==> config.mk <==
export PLATFORM = asap7
export DESIGN_NAME = issue_queue_flat
export DESIGN_NICKNAME = d
export VERILOG_FILES = /design/src/rtl/issue_queue_pkg.sv /design/src/rtl/issue_queue_if.sv /design/src/rtl/issue_queue_iq_hazard.sv /design/src/rtl/issue_queue.sv /design/src/flat_wrapper.sv
export SDC_FILE = /design/constraint.sdc
export NUM_CORES = 2
export LEC_CHECK = 0
export ABC_AREA = 0
export BUFFER_PORTS_ARGS = -buffer_cell BUFx2_ASAP7_75t_R
export CAP_MARGIN = 20
export CORE_UTILIZATION = 60
export CORNER = BC
export DETAILED_ROUTE_END_ITERATION = 8
export GPL_TIMING_DRIVEN = 0
export PLACE_DENSITY = 0.81
export SYNTH_ARGS = -nofsm -noshare
export SYNTH_HDL_FRONTEND = slang
export SYNTH_SLANG_ARGS = --single-unit
==> constraint.sdc <==
# times in ps, capacitances in fF
create_clock -name clk -period 840 [get_ports clk]
set_input_delay 84 -clock clk [delete_from_list [all_inputs] [get_ports clk]]
set_output_delay 84 -clock clk [all_outputs]
set_load 1 [all_outputs]
==> src/rtl/issue_queue_pkg.sv <==
// Shared widths, reset values and encodings for the issue queue slice.
package issue_queue_pkg;

    localparam int PC_BUS        = 32;
    localparam int DATA_BUS      = 32;
    localparam int REG_ADDR_BUS  = 5;
    localparam int DECODEOUT_BUS = 64;

    localparam logic [PC_BUS-1:0]   PC_INITIAL   = '0;
    localparam logic [DATA_BUS-1:0] DATA_INITIAL = '0;

    localparam logic ENABLE  = 1'b1;
    localparam logic DISABLE = 1'b0;

    // Number of instructions leaving the head in one cycle.
    typedef enum logic [1:0] {
        ISS_NONE = 2'd0,
        ISS_ONE  = 2'd1,
        ISS_TWO  = 2'd2
    } iss_cnt_e;

    // Register/memory fields the hazard checks look at.
    typedef struct packed {
        logic [REG_ADDR_BUS-1:0] rs;
        logic [REG_ADDR_BUS-1:0] rt;
        logic [REG_ADDR_BUS-1:0] rd;
        logic                    rfwe;
        logic                    ld;
        logic                    st;
    } hz_t;

    // What an occupied issue slot must remember for the load-use check.
    typedef struct packed {
        logic                    ld;
        logic                    rfwe;
        logic [REG_ADDR_BUS-1:0] rd;
    } slot_hz_t;

    // Lane 0 always holds the older instruction, so 10 never appears.
    function automatic logic [1:0] iss_valid_of(input iss_cnt_e c);
        case (c)
            ISS_TWO: return 2'b11;
            ISS_ONE: return 2'b01;
            default: return 2'b00;
        endcase
    endfunction

endpackage

==> src/rtl/issue_queue_if.sv <==
// Decode-side enqueue bus and lane-side issue slot outputs of the issue queue.
interface issue_queue_if #(
    parameter int DW = issue_queue_pkg::DECODEOUT_BUS
);
    import issue_queue_pkg::*;

    logic                    flush;
    logic                    stop;
    logic [1:0]              in_valid;
    logic                    in_ready;
    logic [PC_BUS-1:0]       in_pc0,   in_pc1;
    logic [DATA_BUS-1:0]     in_imm0,  in_imm1;
    logic [DW-1:0]           in_dec0,  in_dec1;
    logic [REG_ADDR_BUS-1:0] in_rs0,   in_rs1;
    logic [REG_ADDR_BUS-1:0] in_rt0,   in_rt1;
    logic [REG_ADDR_BUS-1:0] in_rd0,   in_rd1;
    logic                    in_rfwe0, in_rfwe1;
    logic                    in_ld0,   in_ld1;
    logic                    in_st0,   in_st1;
    logic [1:0]              iss_valid;
    logic [PC_BUS-1:0]       iss_pc0,  iss_pc1;
    logic [DATA_BUS-1:0]     iss_imm0, iss_imm1;
    logic [DW-1:0]           iss_dec0, iss_dec1;

    modport master (
        output flush, stop, in_valid,
        output in_pc0, in_pc1, in_imm0, in_imm1, in_dec0, in_dec1,
        output in_rs0, in_rs1, in_rt0, in_rt1, in_rd0, in_rd1,
        output in_rfwe0, in_rfwe1, in_ld0, in_ld1, in_st0, in_st1,
        input  in_ready, iss_valid,
        input  iss_pc0, iss_pc1, iss_imm0, iss_imm1, iss_dec0, iss_dec1
    );

    modport slave (
        input  flush, stop, in_valid,
        input  in_pc0, in_pc1, in_imm0, in_imm1, in_dec0, in_dec1,
        input  in_rs0, in_rs1, in_rt0, in_rt1, in_rd0, in_rd1,
        input  in_rfwe0, in_rfwe1, in_ld0, in_ld1, in_st0, in_st1,
        output in_ready, iss_valid,
        output iss_pc0, iss_pc1, iss_imm0, iss_imm1, iss_dec0, iss_dec1
    );

endinterface

==> src/rtl/issue_queue_iq_hazard.sv <==
// iq_hazard: decides how many head instructions may issue this cycle.
module iq_hazard
    import issue_queue_pkg::*;
(
    input  hz_t        h0,
    input  hz_t        h1,
    input  logic       h0_present,
    input  logic       h1_present,
    input  logic [1:0] slot_valid,
    input  slot_hz_t   slot0,
    input  slot_hz_t   slot1,
    output iss_cnt_e   cnt
);

    // A load still in stage 1 cannot forward to a consumer issued right behind it.
    function automatic logic load_use(input slot_hz_t s, input logic v, input hz_t h);
        return v && s.ld && s.rfwe && (s.rd != '0) && ((s.rd == h.rs) || (s.rd == h.rt));
    endfunction

    logic lu0, lu1, raw, waw, two_mem, issue0, issue1;

    // Combine head presence, stage-1 load-use and intra-pair ordering into a count.
    always_comb begin
        lu0     = load_use(slot0, slot_valid[0], h0) || load_use(slot1, slot_valid[1], h0);
        lu1     = load_use(slot0, slot_valid[0], h1) || load_use(slot1, slot_valid[1], h1);
        raw     = h0.rfwe && (h0.rd != '0) && ((h0.rd == h1.rs) || (h0.rd == h1.rt));
        waw     = h0.rfwe && h1.rfwe && (h0.rd != '0) && (h0.rd == h1.rd);
        two_mem = (h0.ld || h0.st) && (h1.ld || h1.st);
        issue0  = h0_present && !lu0;
        issue1  = issue0 && h1_present && !lu1 && !raw && !waw && !two_mem;
        cnt     = ISS_NONE;
        if (issue1) begin
            cnt = ISS_TWO;
        end else if (issue0) begin
            cnt = ISS_ONE;
        end
    end

endmodule

==> src/rtl/issue_queue.sv <==
// issue_queue: in-order dual-issue buffer feeding the registered issue slot pair.
// Optional build macro ISSUE_BYPASS_EN: when the queue is empty, incoming
// instructions that pass the hazard rules go straight into the issue slots.
module issue_queue
    import issue_queue_pkg::*;
#(
    parameter int DEPTH = 8,
    parameter int DW    = DECODEOUT_BUS
) (
    input  logic         clk,
    input  logic         rst,
    issue_queue_if.slave bus
);

    localparam int AW = $clog2(DEPTH);
    typedef logic [AW:0] ptr_t;

    logic [PC_BUS-1:0]   pc_mem  [DEPTH];
    logic [DATA_BUS-1:0] imm_mem [DEPTH];
    logic [DW-1:0]       dec_mem [DEPTH];
    hz_t                 hz_mem  [DEPTH];

    logic [PC_BUS-1:0]   in_pc  [2];
    logic [DATA_BUS-1:0] in_imm [2];
    logic [DW-1:0]       in_dec [2];
    hz_t                 in_hz  [2];

    logic [PC_BUS-1:0]   h_pc  [2];
    logic [DATA_BUS-1:0] h_imm [2];
    logic [DW-1:0]       h_dec [2];
    hz_t                 h_hz  [2];
    logic [1:0]          h_present;

    ptr_t                wr_ptr_q, wr_ptr_d, rd_ptr_q, rd_ptr_d, count, count_next;
    logic                in_ready_q, in_ready_d;
    logic [1:0]          iss_valid_q, iss_valid_d;
    logic [PC_BUS-1:0]   iss_pc_q  [2], iss_pc_d  [2];
    logic [DATA_BUS-1:0] iss_imm_q [2], iss_imm_d [2];
    logic [DW-1:0]       iss_dec_q [2], iss_dec_d [2];
    slot_hz_t            slot_hz_q [2], slot_hz_d [2];

    logic                enq, empty;
    logic [1:0]          n_enq, n_iss;
    logic [AW-1:0]       wa0, wa1, ra0, ra1;
    iss_cnt_e            iss_cnt;

    assign in_pc[0]  = bus.in_pc0;
    assign in_pc[1]  = bus.in_pc1;
    assign in_imm[0] = bus.in_imm0;
    assign in_imm[1] = bus.in_imm1;
    assign in_dec[0] = bus.in_dec0;
    assign in_dec[1] = bus.in_dec1;
    assign in_hz[0]  = '{rs: bus.in_rs0, rt: bus.in_rt0, rd: bus.in_rd0,
                         rfwe: bus.in_rfwe0, ld: bus.in_ld0, st: bus.in_st0};
    assign in_hz[1]  = '{rs: bus.in_rs1, rt: bus.in_rt1, rd: bus.in_rd1,
                         rfwe: bus.in_rfwe1, ld: bus.in_ld1, st: bus.in_st1};

    // A lone slot-1 valid (10) is not a legal enqueue and is dropped.
    assign enq   = in_ready_q && bus.in_valid[0];
    assign n_enq = enq ? (bus.in_valid[1] ? 2'd2 : 2'd1) : 2'd0;
    assign count = wr_ptr_q - rd_ptr_q;
    assign empty = (wr_ptr_q == rd_ptr_q);
    assign wa0   = wr_ptr_q[AW-1:0];
    assign wa1   = wa0 + AW'(1);
    assign ra0   = rd_ptr_q[AW-1:0];
    assign ra1   = ra0 + AW'(1);

    // Storage array: write accepted instructions at the tail; contents need no reset.
    always_ff @(posedge clk) begin
        if (!rst && !bus.flush && enq) begin
            pc_mem[wa0]  <= in_pc[0];
            imm_mem[wa0] <= in_imm[0];
            dec_mem[wa0] <= in_dec[0];
            hz_mem[wa0]  <= in_hz[0];
            if (bus.in_valid[1]) begin
                pc_mem[wa1]  <= in_pc[1];
                imm_mem[wa1] <= in_imm[1];
                dec_mem[wa1] <= in_dec[1];
                hz_mem[wa1]  <= in_hz[1];
            end
        end
    end

    // Present the two oldest instructions (or, with bypass, the incoming pair) as issue candidates.
    always_comb begin
        h_pc[0]      = pc_mem[ra0];
        h_pc[1]      = pc_mem[ra1];
        h_imm[0]     = imm_mem[ra0];
        h_imm[1]     = imm_mem[ra1];
        h_dec[0]     = dec_mem[ra0];
        h_dec[1]     = dec_mem[ra1];
        h_hz[0]      = hz_mem[ra0];
        h_hz[1]      = hz_mem[ra1];
        h_present[0] = !empty;
        h_present[1] = (count >= ptr_t'(2));
`ifdef ISSUE_BYPASS_EN
        // Entries are still written to storage; rd_ptr simply skips those that issue.
        if (empty) begin
            h_pc         = in_pc;
            h_imm        = in_imm;
            h_dec        = in_dec;
            h_hz         = in_hz;
            h_present[0] = enq;
            h_present[1] = enq && bus.in_valid[1];
        end
`endif
    end

    iq_hazard u_hazard (
        .h0         (h_hz[0]),
        .h1         (h_hz[1]),
        .h0_present (h_present[0]),
        .h1_present (h_present[1]),
        .slot_valid (iss_valid_q),
        .slot0      (slot_hz_q[0]),
        .slot1      (slot_hz_q[1]),
        .cnt        (iss_cnt)
    );

    assign n_iss = iss_cnt;

    // Next pointers, issue slots and ready; flush wins over stop and enqueue.
    always_comb begin
        wr_ptr_d    = wr_ptr_q;
        rd_ptr_d    = rd_ptr_q;
        iss_valid_d = iss_valid_q;
        iss_pc_d    = iss_pc_q;
        iss_imm_d   = iss_imm_q;
        iss_dec_d   = iss_dec_q;
        slot_hz_d   = slot_hz_q;
        if (bus.flush) begin
            wr_ptr_d    = '0;
            rd_ptr_d    = '0;
            iss_valid_d = 2'b00;
        end else begin
            wr_ptr_d = wr_ptr_q + ptr_t'(n_enq);
            if (!bus.stop) begin
                rd_ptr_d    = rd_ptr_q + ptr_t'(n_iss);
                iss_valid_d = iss_valid_of(iss_cnt);
                for (int i = 0; i < 2; i++) begin
                    iss_pc_d[i]  = h_pc[i];
                    iss_imm_d[i] = h_imm[i];
                    iss_dec_d[i] = h_dec[i];
                    slot_hz_d[i] = '{ld: h_hz[i].ld, rfwe: h_hz[i].rfwe, rd: h_hz[i].rd};
                end
            end
        end
        // Ready is registered: requiring two free entries means an accepted pair never overflows.
        count_next = wr_ptr_d - rd_ptr_d;
        in_ready_d = (count_next <= ptr_t'(DEPTH - 2)) ? ENABLE : DISABLE;
    end

    // Control and issue slot registers.
    always_ff @(posedge clk) begin
        if (rst) begin
            wr_ptr_q    <= '0;
            rd_ptr_q    <= '0;
            in_ready_q  <= ENABLE;
            iss_valid_q <= 2'b00;
            for (int i = 0; i < 2; i++) begin
                iss_pc_q[i]  <= PC_INITIAL;
                iss_imm_q[i] <= DATA_INITIAL;
                iss_dec_q[i] <= '0;
                slot_hz_q[i] <= '0;
            end
        end else begin
            wr_ptr_q    <= wr_ptr_d;
            rd_ptr_q    <= rd_ptr_d;
            in_ready_q  <= in_ready_d;
            iss_valid_q <= iss_valid_d;
            iss_pc_q    <= iss_pc_d;
            iss_imm_q   <= iss_imm_d;
            iss_dec_q   <= iss_dec_d;
            slot_hz_q   <= slot_hz_d;
        end
    end

    assign bus.in_ready  = in_ready_q;
    assign bus.iss_valid = iss_valid_q;
    assign bus.iss_pc0   = iss_pc_q[0];
    assign bus.iss_pc1   = iss_pc_q[1];
    assign bus.iss_imm0  = iss_imm_q[0];
    assign bus.iss_imm1  = iss_imm_q[1];
    assign bus.iss_dec0  = iss_dec_q[0];
    assign bus.iss_dec1  = iss_dec_q[1];

endmodule
==> src/flat_wrapper.sv <==
// flat-port wrapper written by rule: the top's interface ports become plain ports
module issue_queue_flat import issue_queue_pkg::*;
#(
    parameter int DEPTH = 8,
    parameter int DW    = DECODEOUT_BUS
)
  (clk, rst, bus_flush, bus_stop, bus_in_valid, bus_in_pc0, bus_in_pc1, bus_in_imm0, bus_in_imm1, bus_in_dec0, bus_in_dec1, bus_in_rs0, bus_in_rs1, bus_in_rt0, bus_in_rt1, bus_in_rd0, bus_in_rd1, bus_in_rfwe0, bus_in_rfwe1, bus_in_ld0, bus_in_ld1, bus_in_st0, bus_in_st1, bus_in_ready, bus_iss_valid, bus_iss_pc0, bus_iss_pc1, bus_iss_imm0, bus_iss_imm1, bus_iss_dec0, bus_iss_dec1);
  issue_queue_if #(.DW(DW)) bus_i ();
  input  logic clk;
  input  logic rst;
  input wire logic [$bits(bus_i.flush)-1:0] bus_flush;
  input wire logic [$bits(bus_i.stop)-1:0] bus_stop;
  input wire logic [$bits(bus_i.in_valid)-1:0] bus_in_valid;
  input wire logic [$bits(bus_i.in_pc0)-1:0] bus_in_pc0;
  input wire logic [$bits(bus_i.in_pc1)-1:0] bus_in_pc1;
  input wire logic [$bits(bus_i.in_imm0)-1:0] bus_in_imm0;
  input wire logic [$bits(bus_i.in_imm1)-1:0] bus_in_imm1;
  input wire logic [$bits(bus_i.in_dec0)-1:0] bus_in_dec0;
  input wire logic [$bits(bus_i.in_dec1)-1:0] bus_in_dec1;
  input wire logic [$bits(bus_i.in_rs0)-1:0] bus_in_rs0;
  input wire logic [$bits(bus_i.in_rs1)-1:0] bus_in_rs1;
  input wire logic [$bits(bus_i.in_rt0)-1:0] bus_in_rt0;
  input wire logic [$bits(bus_i.in_rt1)-1:0] bus_in_rt1;
  input wire logic [$bits(bus_i.in_rd0)-1:0] bus_in_rd0;
  input wire logic [$bits(bus_i.in_rd1)-1:0] bus_in_rd1;
  input wire logic [$bits(bus_i.in_rfwe0)-1:0] bus_in_rfwe0;
  input wire logic [$bits(bus_i.in_rfwe1)-1:0] bus_in_rfwe1;
  input wire logic [$bits(bus_i.in_ld0)-1:0] bus_in_ld0;
  input wire logic [$bits(bus_i.in_ld1)-1:0] bus_in_ld1;
  input wire logic [$bits(bus_i.in_st0)-1:0] bus_in_st0;
  input wire logic [$bits(bus_i.in_st1)-1:0] bus_in_st1;
  output wire logic [$bits(bus_i.in_ready)-1:0] bus_in_ready;
  output wire logic [$bits(bus_i.iss_valid)-1:0] bus_iss_valid;
  output wire logic [$bits(bus_i.iss_pc0)-1:0] bus_iss_pc0;
  output wire logic [$bits(bus_i.iss_pc1)-1:0] bus_iss_pc1;
  output wire logic [$bits(bus_i.iss_imm0)-1:0] bus_iss_imm0;
  output wire logic [$bits(bus_i.iss_imm1)-1:0] bus_iss_imm1;
  output wire logic [$bits(bus_i.iss_dec0)-1:0] bus_iss_dec0;
  output wire logic [$bits(bus_i.iss_dec1)-1:0] bus_iss_dec1;
  assign bus_i.flush = bus_flush;
  assign bus_i.stop = bus_stop;
  assign bus_i.in_valid = bus_in_valid;
  assign bus_i.in_pc0 = bus_in_pc0;
  assign bus_i.in_pc1 = bus_in_pc1;
  assign bus_i.in_imm0 = bus_in_imm0;
  assign bus_i.in_imm1 = bus_in_imm1;
  assign bus_i.in_dec0 = bus_in_dec0;
  assign bus_i.in_dec1 = bus_in_dec1;
  assign bus_i.in_rs0 = bus_in_rs0;
  assign bus_i.in_rs1 = bus_in_rs1;
  assign bus_i.in_rt0 = bus_in_rt0;
  assign bus_i.in_rt1 = bus_in_rt1;
  assign bus_i.in_rd0 = bus_in_rd0;
  assign bus_i.in_rd1 = bus_in_rd1;
  assign bus_i.in_rfwe0 = bus_in_rfwe0;
  assign bus_i.in_rfwe1 = bus_in_rfwe1;
  assign bus_i.in_ld0 = bus_in_ld0;
  assign bus_i.in_ld1 = bus_in_ld1;
  assign bus_i.in_st0 = bus_in_st0;
  assign bus_i.in_st1 = bus_in_st1;
  assign bus_in_ready = bus_i.in_ready;
  assign bus_iss_valid = bus_i.iss_valid;
  assign bus_iss_pc0 = bus_i.iss_pc0;
  assign bus_iss_pc1 = bus_i.iss_pc1;
  assign bus_iss_imm0 = bus_i.iss_imm0;
  assign bus_iss_imm1 = bus_i.iss_imm1;
  assign bus_iss_dec0 = bus_i.iss_dec0;
  assign bus_iss_dec1 = bus_i.iss_dec1;
  issue_queue #(.DEPTH(DEPTH), .DW(DW)) u_core (.clk(clk), .rst(rst), .bus(bus_i));
endmodule
==> metrics.md <==
| Metric | Value |
|---|---|
| Gr usage total | `between 20 and 30%` |
| RR Endpoint | `u_core.bus.in_ready$_SDFF_PP1_` |
| Comb pwr share | `23.9%` |
| DP HPWL | `between 30 and 40 mm` |
| Max-cap violations | `0` |
| Worst path cell trace | `BUFx6f -> INVx1 -> BUFx2 -> BUFx2 -> BUFx2 -> BUFx2 -> BUFx2 -> FAx1 -> XNOR2x2 -> AO32x1 -> AOI221x1 -> AO31x2 -> AO21x1 -> AND4x1 -> AO221x1 -> AO211x2 -> AO31x2` |
| Sw Ratio | `28.1%` |
| Worst slew pin tran | `~94 ps` |
| Top delay family on crit path | `buffers and inverters` |
| Delay of the slowest critical-path stage | `between 40 and 50 ps` |
| Mapped Area | `between 1000 and 1500 um^2` |
| Buffers on Ports | `553` |
| First-pass GRT wire length | `between 60 and 70 mm` |
| Crit. path cell count | `17` |
| Slew Limit Headroom | `a little over 70%` |
| Total of warnings raised by yosys | `1` |
| Overflow after GRT | `0` |
| Synthesized Nets | `roughly 9,500` |
| Synth top area share | `a little over a third` |
| Seq pwr share | `a little under half` |
| Drt drc | `0` |
| Worst setup EP type | `flip-flop` |
| Worst-path clk slew | `approximately 17 ps` |
| Setup TNS Final | `0 ps` |
| PostCTS Resize Cnt | `0` |
| IO Pins | `557` |
| FFs w/ async S/R, synth | `0%` |
| Largest area contributor in the netlist | `DFFHQNx1` |
| Pwr dens | `6380 nW/um^2` |
| Clk sinks | `1,449` |
| Post-CTS Setup Repair Bufs | `0` |
| Starting density of the core | `around 60%` |
| ANT cells | `0` |
| Syn Inst Count | `about 9,200` |
| Unrepaired setup endpoints after global routing | `no` |
| Vias | `around 110k` |
| Setup Viol. Count Final | `0` |
| Hold crit path type | `input port to flip-flop` |
| Placed inst area | `1240 um^2` |
| Post-synth top flop | `DFFHQNx1` |
| Yosys cell types | `47` |
| Synth area leaders | `DFFHQNx1 36%, AO221x1 15%, NOR2x1 9.0%` |
| Most used cell, CP | `BUFx2` |
| Complex-gate fraction of the synthesized area | `36.4%` |
| IR drop worst, VDD | `approximately 2700 uV` |
| CP required | `approximately 900 ps` |
| Sw power | `around 2.3 mW` |
| Syn_area_per_cell | `about 0.13 um^2` |
| Achievable frequency | `1.84 GHz` |
| Ratio of cells with drive above 1 in the final layout | `34.7%` |
| Area added between synthesis and finish | `8.15%` |
| Worst Reg-to-Reg Cells | `17` |
| Hold Path Depth | `2` |
| Fraction of the mapped netlist area in adder cells | `0.0343%` |
| DRT Pass-1 Iters | `8` |
| Yosys reg bits | `1,449` |
| Placer Congestion | `0.727` |
| Critical path arrival | `between 600 and 700 ps` |
| Skew final | `between 10 and 15 ps` |
| Critical path startpoint category | `flip-flop` |
| Design Area, Final | `~1300 um^2` |
| Flop2flop setup slack | `between 200 and 300 ps` |
| Die area | `roughly 2200 um^2` |
| Xor/xnor share of the synthesized area | `less than 1%` |
| Max-slew violations | `0` |
| Clock power frac | `a little under a third` |
| Cts hold-fix bufs | `0` |
| Period utilisation layout | `between 60 and 70%` |
| CTS tree | `built` |
| Simple-gate share of the synthesized area | `roughly 18%` |
| CTS root buf | `BUFx16f` |
| Vias in the first global route | `93,248` |
| Vias per inst | `roughly 11` |
| H-tree depth | `3` |
| Final hold violations | `0` |
| Critical path's slowest cell | `BUFx2` |
| ANT nets after route | `0` |
| Die Ht | `about 47 um` |
| Pin count of the biggest net entering global routing | `27` |
| WS Path Type | `flip-flop to flip-flop` |
| Status | `finished clean` |
| Total power | `between 8 and 9 mW` |
| Avg WL per Cell | `around 5.1 um` |
| Drt initial violations | `6,326` |
| Min cycle time layout | `542 ps` |
| Combinational family with the most area after synthesis | `compound AO/OA/AOI/OAI gates` |
| Register area share after synthesis | `a little over a third` |
| Static Leak | `830 nW` |
| Buf/Inv on CP | `7` |
| FF-to-FF Start | `u_core.rd_ptr_q[2]$_SDFF_PP0_` |
| Fin nets | `roughly 10,000` |
| Hold Path Sink | `u_core.pc_mem[0][1]$_DFFE_PP_` |
| Hold Path Origin | `bus_in_pc0[1]` |
| Core area | `between 1500 and 2000 um^2` |
| CP max FO | `10` |
| Power Internal | `about 6 mW` |
| CTS buffer count | `a little under 80` |
| Final wirelength | `roughly 52 mm` |
| Cell Rows | `between 150 and 200` |
| Clk Latency, worst-skew pair | `~90 ps` |
| Die W | `~47 um` |
| Clk buf depth | `3` |
-- per-layer routing --
metal | up-vias | GRT usage [%] | share of wire [%] | routed length [um]
M7 | - | 0.390 | 0.22 | 117
M6 | 52 | 1.01 | 1.4 | 745
M5 | 702 | 17.1 | 11 | 5750
M4 | 4100 | 21.1 | 25 | 13200
M3 | 17422 | 47.4 | 40 | 20900
M2 | 56264 | 50.8 | 23 | 11800
M1 | 35006 | - | - | -
-- cell usage in the layout (no fill, tap or decap), types with 77 or more instances in the layout --
cell / synthesis / routed
AND2x2: 172 / 172
NOR2x1: 1230 / 1230
OA211x2: 889 / 889
OR3x1: 332 / 332
BUFx24: 0 / 77
BUFx2: 947 / 1506
INVx1: 837 / 837
NAND2x1: 654 / 654
AO221x1: 1218 / 1218
OA22x2: 124 / 124
DFFHQNx1: 1449 / 1449
OA21x2: 420 / 420
AO21x1: 433 / 433
OA222x2: 93 / 93
-- metrics by stage --
step / instances / util, % / hold WS [ps] / setup slack (ps)
5_1_grt: 10317 / 65.3 / 13.6 / 304
3_5_place_dp: 10173 / 63.1 / 40.1 / 313
4_1_cts: 10317 / 65.3 / 4.86 / 321
2_1_floorplan: 9209 / - / 38.9 / 418
6_report: 10317 / 65.3 / 17.1 / 298
3_3_place_gp: 10173 / 63.1 / 40.4 / 320
-- power by group through the flow --
| stage | clock (mW) | sequential [mW] | combinational, mW |
|---|---|---|---|
| 6_report | 2.52 | 3.73 | 1.96 |
| 3_3_place_gp | 0 | 3.80 | 1.88 |
| 5_1_grt | 2.54 | 3.74 | 2.01 |
| 3_5_place_dp | 0 | 3.80 | 1.91 |
| 2_1_floorplan | 0 | 3.73 | 1.60 |
| 4_1_cts | 2.47 | 3.72 | 1.92 |
-- worst reg2reg max path, stage by stage, from the launching register on --
cell and delay, ps:
DFFHQNx1 39, BUFx6f 17, INVx1 12, BUFx2 28, BUFx2 40, BUFx2 43
BUFx2 46, BUFx2 45, FAx1 41, XNOR2x2 30, AO32x1 27, AOI221x1 26
AO31x2 29, AO21x1 24, AND4x1 30, AO221x1 20, AO211x2 23, AO31x2 15
-- worst max-delay path by stage --
stage | from | to | slack [ps]
after detailed placement | u_core.rd_ptr_q[2]$_SDFF_PP0_ | u_core.bus.in_ready$_SDFF_PP1_ | 313
after CTS | u_core.rd_ptr_q[2]$_SDFF_PP0_ | u_core.bus.in_ready$_SDFF_PP1_ | 321
final | u_core.rd_ptr_q[2]$_SDFF_PP0_ | u_core.bus.in_ready$_SDFF_PP1_ | 298
after global placement | u_core.rd_ptr_q[2]$_SDFF_PP0_ | u_core.bus.in_ready$_SDFF_PP1_ | 320
after floorplan | u_core.rd_ptr_q[2]$_SDFF_PP0_ | u_core.bus.in_ready$_SDFF_PP1_ | 418
after global routing | u_core.rd_ptr_q[2]$_SDFF_PP0_ | u_core.bus.in_ready$_SDFF_PP1_ | 304
-- cell usage after synthesis (2+ instances only) --
| cell | count |
|---|---|
| AOI221x1 | 2 |
| NOR2x1 | 1230 |
| AOI211x1 | 59 |
| AND3x1 | 27 |
| AND5x1 | 4 |
| AND4x1 | 14 |
| OR4x1 | 8 |
| OR3x1 | 332 |
| OAI21x1 | 25 |
| OA22x2 | 124 |
| OA211x2 | 889 |
| XOR2x1 | 2 |
| DFFHQNx1 | 1449 |
| BUFx3 | 13 |
| OA21x2 | 420 |
| NAND3x1 | 5 |
| NOR3x1 | 5 |
| AND2x2 | 172 |
| BUFx6f | 8 |
| AOI21x1 | 11 |
| AO211x2 | 2 |
| AO32x1 | 41 |
| BUFx2 | 947 |
| AO31x2 | 7 |
| OA222x2 | 93 |
| AO33x2 | 4 |
| AO221x1 | 1218 |
| OAI22x1 | 7 |
| OR2x2 | 12 |
| AO21x1 | 433 |
| NAND2x1 | 654 |
| OR5x1 | 4 |
| XNOR2x2 | 36 |
| FAx1 | 2 |
| AOI22x1 | 54 |
| XOR2x2 | 8 |
| BUFx4f | 3 |
| INVx1 | 837 |
| AO22x1 | 40 |
-- cells by family after synthesis --
group,after synthesis
AO/OA/AOI/OAI,3432
XOR/XNOR,47
adder cells (fa/ha/maj),2
buffers and inverters,1808
flip-flops,1449
AND/OR/NAND/NOR,2471
-- sequential cells by signal, indices dropped and copies added (netlist names) --
| name | flops |
|---|---|
| u_core.imm_mem | 256 |
| u_core.bus.iss_dec0 | 64 |
| u_core.bus.iss_imm0 | 32 |
| u_core.bus.in_ready | 1 |
| u_core.bus.iss_pc0 | 32 |
| u_core.pc_mem | 256 |
| u_core.rd_ptr_q | 4 |
| u_core.hz_mem | 144 |
| u_core.bus.iss_imm1 | 32 |
| u_core.bus.iss_dec1 | 64 |
| u_core.slot_hz_q | 14 |
| u_core.dec_mem | 512 |
| u_core.bus.iss_pc1 | 32 |
| u_core.wr_ptr_q | 4 |
| u_core.bus.iss_valid | 2 |
-- layout make-up --
cell class	count	area, um^2
fillers	10103	683
multi-input cells	5952	659
flip-flops and latches	1449	423
plain buffers	971	71.7
clock buffers	113	40.7
repair buffers	553	40.3
inverters	837	36.6
well taps	411	12.0
clock inverters	31	3.91
No activity file was read; power rests on OpenSTA's default activity.
